<file path="src/rtl/grf_pkg.sv">
// Shared types for the GRF write-port arbiter.
// MD result queue entry and register-file widths.
package grf_pkg;

    localparam int REG_ADDR_W = 5;
    localparam int DATA_W     = 32;

    localparam logic [REG_ADDR_W-1:0] REG_ZERO = 5'd0;

    typedef struct packed {
        logic [REG_ADDR_W-1:0] addr;
        logic [DATA_W-1:0]     data;
        logic [DATA_W-1:0]     pc;
    } md_entry_t;

endpackage

</file>
<file path="src/rtl/grf_write_arbiter_if.sv">
// MD result handshake into the GRF write arbiter.
// Transfer happens when md_valid && md_ready.
interface grf_write_arbiter_if;
    import grf_pkg::*;

    logic                  md_valid;
    logic                  md_ready;
    logic [REG_ADDR_W-1:0] md_addr;
    logic [DATA_W-1:0]     md_data;
    logic [DATA_W-1:0]     md_pc;

    modport master (
        output md_valid, md_addr, md_data, md_pc,
        input  md_ready
    );

    modport slave (
        input  md_valid, md_addr, md_data, md_pc,
        output md_ready
    );

endinterface

</file>
<file path="src/rtl/grf_wq_fifo.sv">
// Synchronous FIFO of MD results waiting for a free GRF write slot.
// DEPTH must be a power of two so the pointers wrap naturally.
module grf_wq_fifo
    import grf_pkg::*;
#(
    parameter int DEPTH = 2
) (
    input  logic      clk,
    input  logic      reset,
    input  logic      push,
    input  md_entry_t din,
    input  logic      pop,
    output md_entry_t head,
    output logic      full,
    output logic      empty
);

    localparam int AW = $clog2(DEPTH);
    localparam int CW = AW + 1;

    md_entry_t       mem [DEPTH];
    logic [AW-1:0]   wr_ptr;
    logic [AW-1:0]   rd_ptr;
    logic [CW-1:0]   cnt;
    logic            do_push;
    logic            do_pop;

    assign full    = (cnt == CW'(DEPTH));
    assign empty   = (cnt == '0);
    assign do_push = push && !full;
    assign do_pop  = pop && !empty;
    assign head    = mem[rd_ptr];

    always_ff @(posedge clk) begin
        if (do_push) begin
            mem[wr_ptr] <= din;
        end
    end

    always_ff @(posedge clk) begin
        if (reset) begin
            wr_ptr <= '0;
            rd_ptr <= '0;
            cnt    <= '0;
        end else begin
            if (do_push) wr_ptr <= wr_ptr + AW'(1);
            if (do_pop)  rd_ptr <= rd_ptr + AW'(1);
            case ({do_push, do_pop})
                2'b10:   cnt <= cnt + CW'(1);
                2'b01:   cnt <= cnt - CW'(1);
                default: cnt <= cnt;
            endcase
        end
    end

endmodule

</file>
<file path="src/rtl/grf_write_arbiter.sv">
// Shares the GRF write port between WB (priority, same cycle) and queued
// MD results; starvation freeze request and pending-write scoreboard.
module grf_write_arbiter
    import grf_pkg::*;
#(
    parameter int MD_DEPTH   = 2,
    parameter int STARVE_MAX = 4
) (
    input  logic                  clk,
    input  logic                  reset,
    input  logic                  wb_valid,
    input  logic [REG_ADDR_W-1:0] wb_addr,
    input  logic [DATA_W-1:0]     wb_data,
    input  logic [DATA_W-1:0]     wb_pc,
    output logic                  wb_stall,
    input  logic                  md_issue,
    input  logic [REG_ADDR_W-1:0] md_issue_addr,
    grf_write_arbiter_if.slave    md,
    input  logic [REG_ADDR_W-1:0] rs_addr,
    input  logic [REG_ADDR_W-1:0] rt_addr,
    output logic                  rs_pending,
    output logic                  rt_pending,
    output logic                  RegWrite,
    output logic [REG_ADDR_W-1:0] addr3,
    output logic [DATA_W-1:0]     wd,
    output logic [DATA_W-1:0]     WPC
);

    localparam int SW = $clog2(STARVE_MAX + 1);
    localparam logic [SW-1:0] STARVE_LIM = SW'(STARVE_MAX);

    md_entry_t       push_entry;
    md_entry_t       head;
    logic            full;
    logic            empty;
    logic            push;
    logic            pop;
    logic [SW-1:0]   starve_q;
    logic [SW-1:0]   starve_d;
    logic [31:0]     sb_q;
    logic [31:0]     sb_d;

    assign md.md_ready = !full;
    assign push        = md.md_valid && !full;
    assign push_entry  = '{addr: md.md_addr, data: md.md_data, pc: md.md_pc};
    assign pop         = !reset && !wb_valid && !empty;

    grf_wq_fifo #(
        .DEPTH (MD_DEPTH)
    ) u_fifo (
        .clk   (clk),
        .reset (reset),
        .push  (push),
        .din   (push_entry),
        .pop   (pop),
        .head  (head),
        .full  (full),
        .empty (empty)
    );

    always_comb begin
        RegWrite = 1'b0;
        addr3    = REG_ZERO;
        wd       = '0;
        WPC      = '0;
        priority case (1'b1)
            reset: ;
            wb_valid: begin
                if (wb_addr != REG_ZERO) begin
                    RegWrite = 1'b1;
                    addr3    = wb_addr;
                    wd       = wb_data;
                    WPC      = wb_pc;
                end
            end
            !empty: begin
                if (head.addr != REG_ZERO) begin
                    RegWrite = 1'b1;
                    addr3    = head.addr;
                    wd       = head.data;
                    WPC      = head.pc;
                end
            end
            default: ;
        endcase
    end

    // Retire clears first so a same-cycle reissue of that register wins.
    always_comb begin
        sb_d = sb_q;
        if (pop && head.addr != REG_ZERO) begin
            sb_d[head.addr] = 1'b0;
        end
        if (md_issue && md_issue_addr != REG_ZERO) begin
            sb_d[md_issue_addr] = 1'b1;
        end
    end

    always_comb begin
        starve_d = starve_q;
        if (empty || pop) begin
            starve_d = '0;
        end else if (starve_q != STARVE_LIM) begin
            starve_d = starve_q + SW'(1);
        end
    end

    // Stall is a single-cycle pulse; a saturated count re-arms it next cycle.
    always_ff @(posedge clk) begin
        if (reset) begin
            sb_q     <= '0;
            starve_q <= '0;
            wb_stall <= 1'b0;
        end else begin
            sb_q     <= sb_d;
            starve_q <= starve_d;
            wb_stall <= (starve_d == STARVE_LIM) && !wb_stall;
        end
    end

    assign rs_pending = (rs_addr != REG_ZERO) && sb_q[rs_addr];
    assign rt_pending = (rt_addr != REG_ZERO) && sb_q[rt_addr];

endmodule
</file>
<file path="src/flat_wrapper.sv">
// flat-port wrapper written by rule: the top's interface ports become plain ports
module grf_write_arbiter_flat import grf_pkg::*;
#(
    parameter int MD_DEPTH   = 2,
    parameter int STARVE_MAX = 4
)
  (clk, reset, wb_valid, wb_addr, wb_data, wb_pc, wb_stall, md_issue, md_issue_addr, rs_addr, rt_addr, rs_pending, rt_pending, RegWrite, addr3, wd, WPC, md_md_valid, md_md_addr, md_md_data, md_md_pc, md_md_ready);
  grf_write_arbiter_if md_i ();
  input  logic clk;
  input  logic reset;
  input  logic wb_valid;
  input  logic [REG_ADDR_W-1:0] wb_addr;
  input  logic [DATA_W-1:0] wb_data;
  input  logic [DATA_W-1:0] wb_pc;
  output logic wb_stall;
  input  logic md_issue;
  input  logic [REG_ADDR_W-1:0] md_issue_addr;
  input  logic [REG_ADDR_W-1:0] rs_addr;
  input  logic [REG_ADDR_W-1:0] rt_addr;
  output logic rs_pending;
  output logic rt_pending;
  output logic RegWrite;
  output logic [REG_ADDR_W-1:0] addr3;
  output logic [DATA_W-1:0] wd;
  output logic [DATA_W-1:0] WPC;
  input wire logic [$bits(md_i.md_valid)-1:0] md_md_valid;
  input wire logic [$bits(md_i.md_addr)-1:0] md_md_addr;
  input wire logic [$bits(md_i.md_data)-1:0] md_md_data;
  input wire logic [$bits(md_i.md_pc)-1:0] md_md_pc;
  output wire logic [$bits(md_i.md_ready)-1:0] md_md_ready;
  assign md_i.md_valid = md_md_valid;
  assign md_i.md_addr = md_md_addr;
  assign md_i.md_data = md_md_data;
  assign md_i.md_pc = md_md_pc;
  assign md_md_ready = md_i.md_ready;
  grf_write_arbiter #(.MD_DEPTH(MD_DEPTH), .STARVE_MAX(STARVE_MAX)) u_core (.clk(clk), .reset(reset), .wb_valid(wb_valid), .wb_addr(wb_addr), .wb_data(wb_data), .wb_pc(wb_pc), .wb_stall(wb_stall), .md_issue(md_issue), .md_issue_addr(md_issue_addr), .md(md_i), .rs_addr(rs_addr), .rt_addr(rt_addr), .rs_pending(rs_pending), .rt_pending(rt_pending), .RegWrite(RegWrite), .addr3(addr3), .wd(wd), .WPC(WPC));
endmodule
</file>
<file path="config.mk">
export PLATFORM = asap7
export DESIGN_NAME = grf_write_arbiter_flat
export DESIGN_NICKNAME = d
export VERILOG_FILES = /design/src/rtl/grf_pkg.sv /design/src/rtl/grf_write_arbiter_if.sv /design/src/rtl/grf_wq_fifo.sv /design/src/rtl/grf_write_arbiter.sv /design/src/flat_wrapper.sv
export SDC_FILE = /design/constraint.sdc
export NUM_CORES = 1
export LEC_CHECK = 0
export BUFFER_PORTS_ARGS = -buffer_cell BUFx4_ASAP7_75t_R
export CELL_PAD_IN_SITES_DETAIL_PLACEMENT = 0
export CELL_PAD_IN_SITES_GLOBAL_PLACEMENT = 1
export CORE_ASPECT_RATIO = 0.5
export CORE_MARGIN = 1.5
export CORE_UTILIZATION = 39
export CORNER = BC
export CTS_CLUSTER_SIZE = 40
export DETAILED_ROUTE_END_ITERATION = 16
export GPL_ROUTABILITY_DRIVEN = 0
export PLACE_DENSITY_LB_ADDON = 0.1
export SKIP_LAST_GASP = 1
export SLEW_MARGIN = 10
export SYNTH_ARGS = -nofsm -noshare
export SYNTH_HDL_FRONTEND = slang
export SYNTH_HIERARCHICAL = 1
export SYNTH_MINIMUM_KEEP_SIZE = 0
export SYNTH_SLANG_ARGS = --single-unit
export TNS_END_PERCENT = 50
</file>
<file path="constraint.sdc">
# times in ps, capacitances in fF
create_clock -name clk -period 300 [get_ports clk]
set_input_delay 75 -clock clk [delete_from_list [all_inputs] [get_ports clk]]
set_output_delay 75 -clock clk [all_outputs]
set_load 2 [all_outputs]
</file>
# Word level (Yosys, flattened, before mapping)

Memories as Yosys holds them, arrays and structs flattened. A register that Yosys moved wholly into a read port is not among the register bits.
Index checks and enable logic that the tools add are counted.

Add/sub/neg operators: 5
Magnitude comparators: 6
Equal/unequal tests: 5
Muxes and demuxes: 37
Bitwise gates (word level): 3
Reduce and logical (&&, ||, !) cells: 25

Operator list:

| operator                                                                            | count |
|---|---|
| 32-bit two-way mux                                                                  | 12 |
| 32-bit bitwise AND                                                                  | 1 |
| 32-bit NOT                                                                          | 1 |
| 32-bit OR                                                                           | 1 |
| 5-bit two-way mux                                                                   | 5 |
| 5-bit nonzero test                                                                  | 5 |
| 5-bit by 6-bit less-than comparator with 1-bit output, second input constant        | 4 |
| 1-bit two-way mux                                                                   | 13 |
| 1-bit logical AND                                                                   | 12 |
| 1-bit binary-select mux with 5-bit select                                           | 2 |
| 1-bit demux with 5-bit select                                                       | 2 |
| 5-bit by 1-bit greater-or-equal comparator with 1-bit output, second input constant | 2 |
| 3-bit two-way mux                                                                   | 2 |
| 1-bit logical NOT                                                                   | 5 |
| 2-bit == test, second input constant                                                | 2 |
| 2-bit one-hot mux with 2 select lines                                               | 1 |
| 3-bit by 1-bit adder with 3-bit output, second input constant                       | 1 |
| 3-bit == test, second input constant                                                | 1 |
| 3-bit inequality test, second input constant                                        | 1 |
| 1-bit adder, second input constant                                                  | 2 |
| 2-bit by 1-bit adder with 2-bit output, second input constant                       | 1 |
| 2-bit by 1-bit == test with 1-bit output, second input constant                     | 1 |
| 2-bit logical NOT                                                                   | 1 |
| 2-bit nonzero test                                                                  | 1 |
| 2 further kinds                                                                     | 2 |

Bits in registers: 40
Memory bits (writable): 138
Input bits: 158
Output and inout port bits: 74
Word-level logic and storage cells: 88
Memories: 1

Memories:

| name              | words | bits a word | read ports | clocked after Yosys merged registers in | write ports | RTL line          | source |
|---|---|---|---|---|---|---|---|
| u_core.u_fifo.mem | 2     | 69          | 1          | 1                                       | 1           | grf_wq_fifo.sv:21 | `md_entry_t mem [DEPTH];` |

# Logic depth before layout (Yosys ltp)

Gate-level depths: netlist of run 1.

Depth in word-level cells: 9
Mapped depth: 12
Mapped depth without buffers: 9

# Cells and area by module

Netlist of run 1, hierarchy kept.

Modules (own cells, without submodules):

| module            | times used | cells an instance | area an instance (sq um) | seq. area each (sq um) |
|---|---|---|---|---|
| grf_wq_fifo       | 1          | 700               | 90.658                   | 41.699 |
| grf_write_arbiter | 1          | 410               | 47.414                   | 10.206 |

# Worst setup path after synthesis of run 1

OpenSTA, ideal clock, no wires.

Path type: flip-flop to output port
Start point: reg (tool-made name)
End point: out WPC[10]
Arrival: 230.3 ps
Required time: 225.0 ps
Path slack: -5.3 ps
Cell stages (with the launch flop): 12
Buffers on the path: 4
Path through: DFFHQNx1 BUFx2 BUFx2 NAND2x1 OA21x2 INVx2 AND3x1 NAND2x1 OA21x2 BUFx6f BUFx6f AO22x2

RTL lines:

| item      | RTL line           | source |
|---|---|---|
| to (decl) | flat_wrapper.sv:25 | `output logic [DATA_W-1:0] WPC;` |

==> impl.org, run 1 <==
** Status
- The run finished, with violations left.
- Failing checks :: negative setup slack

** Worst hold path
- Depth of the worst hold-timing path :: 2
- Worst Hold Endpoint :: u_core/u_fifo/mem[1][26]
- The tightest min-delay check is of the in -> reg type.
- Origin of the worst min-delay path :: md_md_pc[26]

** Critical path
- Cell family contributing the most delay on the critical path :: buffers and inverters
- The worst setup path is captured at an output port.
- Destination of the worst register-to-register timing path :: u_core/u_fifo/mem[1][34]
- Worst reg2reg path startpoint :: u_core/u_fifo/cnt[1]
- STA classifies the critical path startpoint as a flip-flop.
- By instance count, the cell type seen most on the critical path is BUFx6f_ASAP7_75t_R.
- The signal on the critical path passes through BUFx6f, BUFx3, BUFx24, OA21x2, AO22x2, BUFx6f.
- Worst endpoint required time :: 225 ps
- On the worst path, the slowest cell contributes a delay of 59 ps.
- The slowest stage of the critical path belongs to the cell DFFHQNx3_ASAP7_75t_R.
- In this run the worst path has a maximum fanout of 68.
- The critical path is of the reg -> out type.
- WP buf/inv :: 4
- Flop-to-flop setup slack :: 38 ps
- For the worst setup path, the data arrival time is 287 ps.
- Worst Reg2Reg Path Length in Cells :: 9

** Drt
- In the routed layout, each cell is associated on average with a via count of 6.816.
- Detail Route Antenna Nets :: 0
- After detailed routing, the wire length on M2 is 1.185 mm.
- After detailed routing, the average wire length per cell comes to 2.170 microns.
- Detailed routing placed a total of 1.527 mm of wire on M3.
- Wires add up to 3.179 mm.
- After detailed routing, the number of remaining DRC violations is 0.
- For this block, the via count after detailed routing is 9986.
- Amount of wire on M4 after detailed routing :: 190 microns
- Highest routed metal layer :: M5
- In this run, the number of DRC markers left after iteration 0 of detailed routing was 201.
- The first detailed-routing pass ran for 4 iterations.

** Timing
- Clock skew :: 3.514 ps
- Total count of max-transition violations in the final report :: 0
- Final hold violation count :: 0
- For the pin with the worst max-slew slack, the measured transition is 144.3 ps.
- Max-slew headroom at the worst pin :: 0.5491
- The worst path in the final design needs a cycle of 362.3 ps, including I/O delays and setup.
- TNS Setup :: -3175 ps
- Timing would allow up to 2.760 GHz.
- Setup repair after global routing could not meet its margin everywhere.
- Endpoints failing setup :: 70
- Dividing the final minimum period by the clock period gives 1.208.
- Worst path setup slack after routing :: -62.33 ps

** Global route
- Total routing usage reported by global routing :: 0.07978
- Entering global routing, the biggest net connects 69 pins.
- Vias in the first global route :: 9782
- Summed over all layers, the global routing overflow is 0.
- The first global-routing pass estimated 4.928 mm of wire.

** Floorplan
- The floorplan step defined a die boundary enclosing 482.8 sq um.
- In this run the count of I/O pins placed on the die edge is 232.
- After floorplanning, the core was divided into 48 placement rows.
- The floorplan step defined a core boundary enclosing 344.3 sq um.
- Initial Utilization :: 0.4010
- The floorplan step set the die width to 29.61 microns.
- Vertical die dimension :: 16.31 microns

** Synth
- Each instance of the synthesized netlist takes up on average 0.1244 sq um.
- During synthesis, Yosys emitted a total of 34 warnings.
- Counting flops and latches in the post-synthesis netlist gives 178.
- Dominant cell type by area after synthesis :: DFFHQNx1_ASAP7_75t_R
- Synthesis produced 1110 cells.
- Of all flip-flops after synthesis, the portion carrying an async set or reset was 0.
- Post-synth design cell area :: 138.1 sq um
- Post-synthesis sequential area ratio :: 0.3759
- For this run, the leading register cell type out of synthesis is DFFHQNx1_ASAP7_75t_R.
- By area the synthesized netlist is led by DFFHQNx1_ASAP7_75t_R 38%, NOR2x1_ASAP7_75t_R 11%, AO21x1_ASAP7_75t_R 8.4%, OA21x2_ASAP7_75t_R 7.7%, NAND2x1_ASAP7_75t_R 6.4%.
- Counting every net in the synthesized netlist gives 1268.
- The share of synthesized area in the top cell type comes to 0.3759.
- The synthesized netlist contains 33 unique library cells.

** Cells and area
- After the flow finishes, the layout carries non-filler instances totaling 1465.
- The area growth from synthesis to layout is 26.07%.
- Final-stage net count :: 1490
- Antenna diodes :: 0
- Share of final-layout standard cells stronger than drive strength 1 :: 0.4182

** Clocking
- Clock transition at the register clock pins on the worst setup and hold paths after CTS :: 11 ps
- In this run, post-CTS hold repair placed 0 buffers.
- Clock buffers created by TritonCTS :: 17
- The clock reaches the later pin of the worst-skew pair after 58 ps.
- Clock Path Buffers :: 2
- Clk Tree Root Cell :: BUFx8_ASAP7_75t_R
- CTS built an H-tree with a depth of 4.
- CTS tree :: done
- The clock drives 178 sinks.

** Run
- The tool flagged a number of max-cap violations equal to 0.

** Power
- Leakage power of the design :: 115.3 nW
- IR analysis of the VDD net gives a maximum drop of 6217 uV.
- Power per cell area :: 21390 nW/um^2

** Placement
- Input and output buffers added on the ports amount to 231.
- Estimated wirelength of the detail-placed design :: 2.424 mm
- After detailed placement, the design holds a cell count of 1419.
==> metrics by stage <==
stage / cell area (sq um) / hold WS (ps) / power, W / setup slack, ps / util
3_3_place_gp: 160.8 / 36.13 / 0.002490 / 4.270 / 0.4669
5_1_grt: 174.1 / 28.23 / 0.003832 / -61.50 / 0.5055
2_1_floorplan: 138.1 / 35.19 / 0.002314 / 0.9278 / -
6_report: 174.1 / 32.59 / 0.003723 / -62.33 / 0.5055
4_1_cts: 173.7 / 29.55 / 0.003741 / -52.17 / 0.5044
3_5_place_dp: 160.8 / 36.74 / 0.002497 / 4.899 / 0.4669
==> how the worst max path moves through the flow <==
| stage | from | to | slack (ps) | depth (start not counted) |
|---|---|---|---|---|
| after global placement | rt_addr[0] | rt_pending | 4 | 8 |
| final | flip-flop | WPC[7] | -62 | 6 |
| after detailed placement | rs_addr[0] | rs_pending | 5 | 7 |
| after global routing | flip-flop | WPC[26] | -61 | 9 |
| after floorplan | flip-flop | WPC[10] | 0.9 | 11 |
| after CTS | flip-flop | WPC[26] | -52 | 9 |
==> layout make-up <==
cell class	instances	area, sq um
clock inverters	4	0.5978
inverters	122	5.453
well taps	121	3.528
multi-input cells	731	71.98
fillers	1814	170.3
repair buffers	282	32.15
clock buffers	27	8.427
flip-flops and latches	178	51.93
==> repair_timing <==
action	4_1_cts	5_1_grt
gates resized for setup	109	10
setup buffers	7	1
endpoints found under the setup margin	72	72
pin swaps	41	7
gates cloned	7	0
==> sequential cells by signal, indices dropped and copies added, names as in the netlist, named ones only <==
signal	flops
u_core/wb_stall	1
u_core/u_fifo/cnt	2
u_core/sb_q	31
u_core/starve_q	3
u_core/u_fifo/wr_ptr	1
u_core/u_fifo/mem	138
u_core/u_fifo/rd_ptr	1
==> Yosys cell counts, types with 5 or more instances <==
cell	n
AND4x1_ASAP7_75t_R	7
OR3x1_ASAP7_75t_R	33
OA211x2_ASAP7_75t_R	27
AND3x1_ASAP7_75t_R	16
BUFx2_ASAP7_75t_R	33
NOR2x1_ASAP7_75t_R	169
INVx1_ASAP7_75t_R	115
INVx2_ASAP7_75t_R	7
AO21x1_ASAP7_75t_R	132
OA21x2_ASAP7_75t_R	104
BUFx3_ASAP7_75t_R	12
BUFx6f_ASAP7_75t_R	27
AO32x1_ASAP7_75t_R	5
BUFx12f_ASAP7_75t_R	5
AO22x1_ASAP7_75t_R	14
DFFHQNx1_ASAP7_75t_R	178
AO21x2_ASAP7_75t_R	40
AO22x2_ASAP7_75t_R	50
OR4x1_ASAP7_75t_R	6
AOI21x1_ASAP7_75t_R	9
NAND2x1_ASAP7_75t_R	101
==> worst register-to-register path, stage delays in order (launching register included) <==
cell	delay [ps]
DFFHQNx1_ASAP7_75t_R	48
INVx1_ASAP7_75t_R	19
NAND2x1_ASAP7_75t_R	15
INVx1_ASAP7_75t_R	11
INVx1_ASAP7_75t_R	9
AND2x2_ASAP7_75t_R	22
OA211x2_ASAP7_75t_R	40
BUFx24_ASAP7_75t_R	27
NOR2x1_ASAP7_75t_R	46
AO21x1_ASAP7_75t_R	15
==> kinds of logic (layout without fill, tap and decap cells) <==
family | Yosys count | count (layout) | synth area share
buf+inv | 201 | 435 | 0.1041
simple gates | 345 | 345 | 0.2239
xor+xnor | 2 | 2 | 0.002323
compound gates | 384 | 384 | 0.2938
flops | 178 | 178 | 0.3759
==> cell usage in the layout (no fill, tap or decap), drive strengths merged, types with 19 or more instances in the layout <==
cell type	netlist	final
BUF	79	309
DFFHQN	178	178
AO21	172	172
NOR2	169	169
INV	122	125
OA21	104	104
NAND2	101	101
AO22	64	64
OR3	33	33
OA211	27	27
AND3	19	19
==> per-layer routing <==
metal  up-vias  GRT usage
M1        4159          -
M2        5145     0.1590
M3         465     0.1628
M4         217    0.02799
M5           0    0.03957
M6           0          0
M7           -          0
==> report_power, final <==
part,leakage [nW],total (W),internal (W),switching (W)
sequential,28.1,0.00147,0.00129,0.000177
combinational,78.4,0.00104,0.000617,0.000424
clock,8.82,0.00121,0.000821,0.000393
total,115,0.00372,0.00273,0.000994
(Power assumes the default switching activity.)
==> run 2, diff against run 1 <==
ABC_AREA = 1   (was not set)
clock period = 310 ps   (was 300 ps; I/O delays follow)
==> run 2 against run 1 <==
  * The run still ends with negative setup slack unresolved
  * Flip-flop and latch count unchanged
  * Sequential power decreased by 5%
  * First-iteration DRC count decreased by 6.0%
  * Routed wire length increased by 3.0%
  * Hold slack improved by 2.4 ps
  * Core utilization decreased by 1.1 points
  * Synthesized area increased by 3.0%
  * Non-clock buffer count decreased by 9
==> impl.org, run 2 <==
** Power
- Sw power :: 0.0009301 W (-6.4%)
- The switching power as a share of total power is 0.2912 (+0.02425).
- The peak supply drop was 5605 uV (-9.8%).
- Sequential share of power :: 0.436 (+0.042)
- Total power of the final layout :: 0.003194 W (-14%)
- The internal portion of total power came to 0.002264 W (-17%).
- The total power density per cell area was 18120 nW/um^2 (-15%).
- Part of the power in combinational logic :: 0.234 (-0.046)
- Clock network power share :: 0.330 (+0.004)
- Leakage power of the design :: 109.3 nW (-5.2%)

** Placement
- The number of buffers added on ports is 231 (unchanged).
- The setup slack at placement came to 3.437 ps (-1.462 ps).
- Estimated wirelength of the detail-placed design :: 2.573 mm (+6.2%)

** Drt
- Via total after detailed routing :: 10135 (+1.5%)
- The post-detailed-route wirelength per cell is 2.191 microns (+0.96%).
- Number of search-and-repair iterations in the first detailed-routing pass :: 2 (-2)
- The total M4 wirelength after detailed routing came to 185 microns (-2.6%).
- The per-cell via count in the routed design was 6.784 (-0.48%).
- The number of routed nets with antenna violations is 0 (unchanged).
- Final routed wirelength across all metal layers :: 3.273 mm (+3.0%)
- Sum of routed wire segments on M2 :: 1.184 mm (about the same)
- Number of design-rule violations left by the first detailed-router iteration :: 189 (-6.0%)
- The post-route DRC violation count is 0 (unchanged).
- Routed length on M3 :: 1.602 mm (+4.9%)

** Synth
- The share of the synthesized area in the top cell type was 0.3650 (-0.01095).
- The post-synthesis async set-or-reset flop share is 0 (unchanged).
- Number of warnings reported in the yosys synthesis log :: 34 (unchanged)
- The instance count of the mapped netlist was 1140 (+2.7%).
- Mean area per synthesized cell :: 0.1247 sq um (+0.29%)
- Dominant cell type by area after synthesis :: DFFHQNx1_ASAP7_75t_R
- Among all flip-flop cells after synthesis, the most frequent one is DFFHQNx1_ASAP7_75t_R.
- Biggest area contributors in the synthesized netlist :: DFFHQNx1_ASAP7_75t_R 36%, OAI21x1_ASAP7_75t_R 14%, NAND2x1_ASAP7_75t_R 12%, NOR2x1_ASAP7_75t_R 6.9%, AO21x1_ASAP7_75t_R 6.7%
- Library cell with the highest instance count after synthesis :: NAND2x1_ASAP7_75t_R
- Synth cell types :: 29 (-12%)
- Post-synth design cell area :: 142.2 sq um (+3.0%)
- The number of flip-flops and latches in the synthesized netlist was 178 (unchanged).
- Post-Synthesis Net Count :: 1298 (+2.4%)
- The post-synthesis sequential area ratio came to 0.3650 (-0.01095).
- The commonest cells after synthesis are 200 x NAND2x1_ASAP7_75t_R, 178 x DFFHQNx1_ASAP7_75t_R, 171 x OAI21x1_ASAP7_75t_R, 117 x INVx1_ASAP7_75t_R, 112 x NOR2x1_ASAP7_75t_R.

** Cells and area
- The fill cell total of the finished layout came to 1951 (+7.6%).
- Area added between synthesis and finish :: 23.96%
- Fraction of the core area covered by cells at the end of the flow :: 0.4945 (-0.01105)
- Final-stage net count :: 1516 (+1.7%)
- u_core/u_fifo/mem holds more flip-flops than any other register.
- FF/Latch Area :: 51.93 sq um (unchanged)
- Flip-flop count of the largest register, all copies and words added :: 138 (unchanged)
- Largest registers ranked by flip-flop count :: u_core/u_fifo/mem x138, u_core/sb_q x31, u_core/starve_q x3
- The proportion of layout cells with a drive suffix above 1 came to 0.2896 (-0.1286).
- The library cell used most frequently in the layout, excluding fill and tap cells, is BUFx4_ASAP7_75t_R.
- Commonest cells after routing, fill and taps aside :: 220 x BUFx4_ASAP7_75t_R, 200 x NAND2x1_ASAP7_75t_R, 177 x DFFHQNx1_ASAP7_75t_R, 171 x OAI21x1_ASAP7_75t_R, 115 x INVx1_ASAP7_75t_R
- Antenna diodes :: 0 (unchanged)
- Area of combinational cells with multiple inputs :: 78.05 sq um (+8.4%)

** Timing
- Achievable clock frequency :: 2.776 GHz
- The number of pins exceeding their max-slew limit in the final report came to 0 (unchanged).
- Endpoints failing setup :: 70 (unchanged)
- TNS Setup :: -2936 ps (+239.0 ps)
- Worst slack on hold paths :: 35.00 ps (+2.410 ps)
- Final hold violation count :: 0 (unchanged)
- Subtracting the final worst setup slack from the clock period gives 360.3 ps.
- The pin slew with the least headroom to its limit is 140.1 ps (-4.214 ps).
- In the finished design, the share of the clock period the worst path needs comes to 1.162.
- Setup repair after global routing could not meet its margin everywhere.
- The worst clock skew on the final layout is 8.090 ps (+4.576 ps).
- The slack of the critical path is -50.25 ps (+12.08 ps).
- Max-slew headroom at the worst pin :: 0.5622 (+0.01317)

** Floorplan
- Overall die width :: 30.01 microns (+1.3%)
- Vertical die dimension :: 16.50 microns (+1.2%)
- The placeable core region was 356.5 sq um (+3.5%).
- Std-Cell Rows :: 49 (+2.1%)
- The initial core utilization was 0.3989 (-0.002082).
- The number of primary I/O pins was 232 (unchanged).
- The die area was 495.2 sq um (+2.6%).

** Clocking
- Clock transition at the register clock pins on the worst setup and hold paths after CTS :: 11 ps (about the same)
- Clock tree synthesis selected as its root buffer the cell BUFx8_ASAP7_75t_R.
- Clock Path Buffers :: 2 (unchanged)
- Clock buffers created by TritonCTS :: 17 (unchanged)
- CTS tree :: done
- The worst-skew pair later-pin latency is 62 ps (+4 ps).
- H-tree Lvls :: 4 (unchanged)
- Number of clock sinks :: 178 (unchanged)

** Critical path
- The highest fanout seen on the critical path is 16 (-76%).
- Critical path endpoint :: wd[28]
- Setup Crit Path Kind :: reg -> out
- STA classifies the critical path endpoint as an output port.
- Worst Reg2Reg Path Length in Cells :: 9 (unchanged)
- The arrival time at the worst endpoint came to 283 ps (-5 ps).
- STA classifies the critical path startpoint as a flip-flop.
- The worst path required time was 233 ps (+8 ps).
- Traced cell by cell, the critical path runs through BUFx6f, NOR2x2, AO21x1, OR3x1, OA21x2, BUFx3, BUFx6f, AO22x2, BUFx4.
- Flop-to-flop setup slack :: 53 ps (+15 ps)
- The largest stage delay on the critical path came to 47 ps (-11 ps).
- Destination of the worst register-to-register timing path :: u_core/u_fifo/mem[0][17]
- The slowest stage of the critical path is the DFFHQNx3_ASAP7_75t_R cell.
- Worst reg2reg path startpoint :: u_core/u_fifo/cnt[0]
- The cell that appears most often on the critical path is BUFx6f_ASAP7_75t_R.

** Run
- The number of max-cap violations is 0 (unchanged).

** Status
- Failing checks :: negative setup slack
- Status :: finished with violations

** Global route
- GR Overflow Total :: 0 (unchanged)
- The overall routing resource usage came to 0.08024 (+0.0004583).
- Vias in the first global route :: 9982 (+2.0%)
- First-pass GRT wire length :: 5.037 mm (+2.2%)
- Maximum number of pins on one net before global-route repair :: 75 (+8.7%)

** Worst hold path
- Type of the most critical hold path :: reg -> reg
-- run 2: cell count changes after synthesis, sizes merged, moves of 14 or more --
| cell | previous run | this run |
|---|---|---|
| OAI21 | 1 | 171 |
| AO21 | 172 | 109 |
| OR3 | 33 | 2 |
| OA21 | 104 | 8 |
| NOR2 | 169 | 114 |
| AOI21 | 9 | 40 |
| OA211 | 27 | 0 |
| NAND2 | 101 | 200 |
| AND2 | 4 | 18 |
-- run 2: routing by layer --
| metal | GRT usage | share of wire |
|---|---|---|
| M7 | 0 | 0 |
| M6 | 0 | 0 |
| M5 | 0.04474 | 0.092 |
| M4 | 0.02596 | 0.057 |
| M3 | 0.1674 | 0.49 |
| M2 | 0.1542 | 0.36 |
-- run 2: final cells by class --
class | instances | share of cell area
well taps | 123 | 0.02035
inverters | 121 | 0.03068
flip-flops and latches | 178 | 0.2946
multi-input cells | 767 | 0.4427
clock buffers | 24 | 0.04011
clock inverters | 8 | 0.003970
repair buffers | 273 | 0.1676
-- run 2: metrics by stage --
stage	cells	cell area, sq um
after global routing	1494	176.3
after global placement	1448	166.0
after CTS	1485	174.6
final	1494	176.3
after floorplan	1140	142.2
after detailed placement	1448	166.0
-- run 2: power by group through the flow --
stage	clock [W]	combinational, W	sequential, W
2_1_floorplan	0	0.000542	0.00140
3_3_place_gp	0	0.000723	0.00142
3_5_place_dp	0	0.000731	0.00142
4_1_cts	0.00107	0.000740	0.00139
5_1_grt	0.00110	0.000789	0.00141
6_report	0.00105	0.000748	0.00139
-- run 2: worst min-delay path by stage --
stage,start,endpoint,slack [ps],cells past startpoint
floorplan,u_core/u_fifo/mem[0][0],u_core/u_fifo/mem[0][0],34,1
global placement,u_core/u_fifo/mem[0][63],u_core/u_fifo/mem[0][63],35,1
detailed placement,u_core/u_fifo/mem[0][23],u_core/u_fifo/mem[0][23],35,1
CTS,md_md_pc[23],u_core/u_fifo/mem[1][23],30,3
global route,md_md_pc[8],u_core/u_fifo/mem[0][8],32,3
finish,u_core/u_fifo/mem[0][32],u_core/u_fifo/mem[0][32],35,1
-- run 2: cells by family after synthesis --
logic type,after synthesis,share of synthesized area
flops,178,0.3650
buf+inv,195,0.08714
xor+xnor,1,0.001128
compound gates,397,0.3141
simple gates,369,0.2326
-- run 2: timing repair --
action / in CTS / in global routing
resized for setup: 5 / 35
setup endpoints to repair: 70 / 70
setup buffers: 4 / 7
pin swaps: 3 / 11
hold buffers: 0 / 0
gates cloned: 1 / 3
-- run 2: worst max-delay path: cells and delay by family, from the launching register on --
family,cells,cell delay [ps]
flip-flops,1,47
AO/OA/AOI/OAI,3,67
AND/OR/NAND/NOR,2,31
buffers and inverters,4,71
==> run 3, diff against run 2 <==
RECOVER_POWER = 50   (was not set)
==> run 3 against run 2 <==
  * The flow still finishes with violations (negative setup slack)
  * Sequential power barely moved
  * First-iteration DRC count is 0.53% higher
  * Routed wire length about the same
  * Setup slack better by 0.28 ps
  * Flip-flop and latch count stayed put
  * Global-route usage stayed put
  * Largest cell class unchanged
  * Clock skew down 0.28 ps
  * Critical path depth did not move
  * Die area stayed put
  * Design area is 0.50% lower
  * Core utilization fell by 0.25 points
==> impl.org, run 3 (synthesis gave the netlist of run 2 again) <==
** Clocking
- The worst-skew pair later-pin latency was 62 ps (about the same).
- The maximum buffer depth of the clock tree is 2 (unchanged).
- Clock buffers created by TritonCTS :: 17 (unchanged)
- CTS tree :: done
- The number of levels in the clock H-tree came to 4 (unchanged).
- The tree is rooted in a BUFx8_ASAP7_75t_R.
- Quantity of hold-fixing buffers added after cts :: 0 (unchanged)
- Number of clock sinks :: 178 (unchanged)
- The clock transition at the registers of the reported paths is 10 ps (about the same).

** Floorplan
- The initial core utilization was 0.3989 (unchanged).
- Overall die width :: 30.01 microns (unchanged)
- Full die area :: 495.2 sq um (unchanged)
- The die outline height is 16.50 microns (unchanged).
- Std-Cell Rows :: 49 (unchanged)
- Floorplan core area :: 356.5 sq um (unchanged)
- The number of primary I/O pins came to 232 (unchanged).

** Cells and area
- Fraction of the core area covered by cells at the end of the flow :: 0.4920 (-0.002495)
- Commonest cells after routing, fill and taps aside :: 220 x BUFx4_ASAP7_75t_R, 200 x NAND2x1_ASAP7_75t_R, 177 x DFFHQNx1_ASAP7_75t_R, 171 x OAI21x1_ASAP7_75t_R, 116 x INVx1_ASAP7_75t_R
- Largest registers ranked by flip-flop count :: u_core/u_fifo/mem x138, u_core/sb_q x31, u_core/starve_q x3
- FF/Latch Area :: 51.93 sq um (unchanged)
- Final-stage net count :: 1516 (unchanged)
- The fill cell total of the finished layout is 1959 (+0.41%).
- The proportion of layout cells with a drive suffix above 1 was 0.2867 (-0.002918).
- The area used by multi-input combinational logic came to 77.81 sq um (-0.30%).
- Area added between synthesis and finish :: 23.33%
- The number of flip-flops in the largest register was 138 (unchanged).
- Largest register by flop count :: u_core/u_fifo/mem
- Most frequent standard cell in the layout excluding fill and tap cells :: BUFx4_ASAP7_75t_R
- The antenna diode count came to 0 (unchanged).
- The post-route standard cell area excluding fillers was 175.4 sq um (-0.50%).

** Placement
- Cell area after placement :: 166.0 sq um (unchanged)
- Estimated wirelength of the detail-placed design :: 2.573 mm (unchanged)
- The number of buffers added on ports was 231 (unchanged).

** Power
- VDD IR-drop max :: 5579 uV (-0.46%)
- The combinational group share of total power is 0.234 (about the same).
- The clock share of power is 0.330 (about the same).
- The total power density per cell area was 18190 nW/um^2 (+0.39%).
- Internal Pwr Total :: 0.002262 W (about the same)
- Sw power :: 0.0009280 W (-0.22%)
- Leakage power of the design :: 108.3 nW (-0.97%)
- The switching power as a share of total power is 0.2909 (-0.0002946).
- Sequential share of power :: 0.436 (about the same)

** Run
- Max-capacitance violation count :: 0 (unchanged)

** Critical path
- Among cell families on the critical path, the largest total delay comes from buffers and inverters.
- Endpoint kind of the worst setup timing path :: output port
- The highest fanout seen on the critical path is 9 (-7).
- The worst path required time was 233 ps (about the same).
- Critical-path top delay cell :: DFFHQNx3_ASAP7_75t_R
- The largest stage delay on the critical path came to 48 ps (about the same).
- Cells traversed along the worst timing path :: BUFx6f, NOR2x2, AO21x1, OR3x1, OA21x2, BUFx3, BUFx12f, AO22x2, BUFx4
- Setup Crit Path Kind :: reg -> out
- The arrival time at the worst endpoint came to 282 ps (about the same).
- STA classifies the critical path startpoint as a flip-flop.
- WP buf/inv :: 4 (unchanged)

** Timing
- The pin slew with the least headroom to its limit is 164.3 ps (+24.26 ps).
- The number of hold violations in the final report was 0 (unchanged).
- The number of pins exceeding their max-slew limit in the final report was 0 (unchanged).
- The shortest period the worst path allows is 360.0 ps (-0.2824 ps).
- Setup repair after global routing could not meet its margin everywhere.
- Final clock period utilization by the worst path :: 1.161 (about the same)
- The final setup violation count was 70 (unchanged).
- Achievable clock frequency :: 2.778 GHz (about the same)
- Max-slew headroom at the worst pin :: 0.4864 (-0.07582)
- Worst slack on hold paths :: 34.98 ps (-0.02000 ps)
- The worst clock skew on the final layout came to 7.807 ps (-0.2831 ps).
- The slack of the critical path came to -49.97 ps (+0.2824 ps).

** Drt
- The per-cell via count in the routed design came to 6.777 (about the same).
- Number of search-and-repair iterations in the first detailed-routing pass :: 3 (+1)
- Amount of wire on M4 after detailed routing :: 180 microns (-2.7%)
- Via total after detailed routing :: 10125 (-0.099%)
- Final routed DRC violation total :: 0 (unchanged)
- The final wirelength was 3.276 mm (about the same).
- Routed length on M3 :: 1.605 mm (+0.19%)
- The M2 layer wirelength in the final routing is 1.194 mm (+0.84%).
- The post-detailed-route wirelength per cell came to 2.193 microns (about the same).
- The number of DRC markers in iteration 0 is 190 (+0.53%).
- The number of routed nets with antenna violations is 0 (unchanged).

** Worst hold path
- Type of the most critical hold path :: reg -> reg

** Global route
- The first-pass GRT wire length came to 5.037 mm (unchanged).
- The maximum number of pins on one net before global-route repair is 75 (unchanged).
- GR Overflow Total :: 0 (unchanged)
- The number of global-route vias before repair is 9982 (unchanged).
- The overall routing resource usage came to 0.08024 (unchanged).

** Status
- Status :: finished with violations
- The final reports fail on negative setup slack.
run 3: stage by stage:
step | worst slack (ps) | setup TNS [ps] | power, W | instances
floorplan | 9.386 | 0 | 0.001946 | 1140
global placement | 5.055 | 0 | 0.002138 | 1448
detailed placement | 3.437 | 0 | 0.002151 | 1448
CTS | -46.44 | -2835 | 0.003201 | 1485
global route | -61.23 | -3760 | 0.003286 | 1494
finish | -49.97 | -2935 | 0.003191 | 1494
run 3: routing by layer:
layer | up-vias | part of all wire | global-route usage
M1 | 4190 | - | -
M2 | 5305 | 0.36 | 0.1542
M3 | 402 | 0.49 | 0.1674
M4 | 226 | 0.055 | 0.02596
M5 | 2 | 0.090 | 0.04474
M6 | 0 | 0 | 0
M7 | - | 0 | 0
run 3: cell type report:
class | count | share of cell area
Clock buffer | 24 | 0.04032
Clock inverter | 8 | 0.003990
Inverter | 121 | 0.03067
Multi-Input combinational cell | 767 | 0.4436
Sequential cell | 178 | 0.2961
Tap cell | 123 | 0.02045
Timing Repair Buffer | 273 | 0.1648
run 3: power groups by stage:
stage	combinational [W]	clock, W	sequential, W
final	0.000745	0.00105	0.00139
after global routing	0.000785	0.00110	0.00141
after CTS	0.000740	0.00107	0.00139
after detailed placement	0.000731	0	0.00142
after global placement	0.000723	0	0.00142
after floorplan	0.000542	0	0.00140
run 3: path summary, 6_finish.rpt:
kind / start / endpoint / slack (ps) / depth (start not counted)
worst max register to register: u_core/u_fifo/cnt[0] / u_core/u_fifo/mem[0][24] / 19 / 9
worst min register to register: u_core/u_fifo/mem[0][18] / u_core/u_fifo/mem[0][18] / 35 / 1
worst max-delay path: flip-flop / WPC[18] / -50 / 9
worst min-delay path: u_core/u_fifo/mem[0][18] / u_core/u_fifo/mem[0][18] / 35 / 1
run 3: timing repair:
action                     CTS  global route
setup endpoints to repair   70            70
gates resized for setup      5            35
pin swaps                    3            11
gates cloned                 1             3
hold endpoints to repair     0             0
setup buffers                4             7
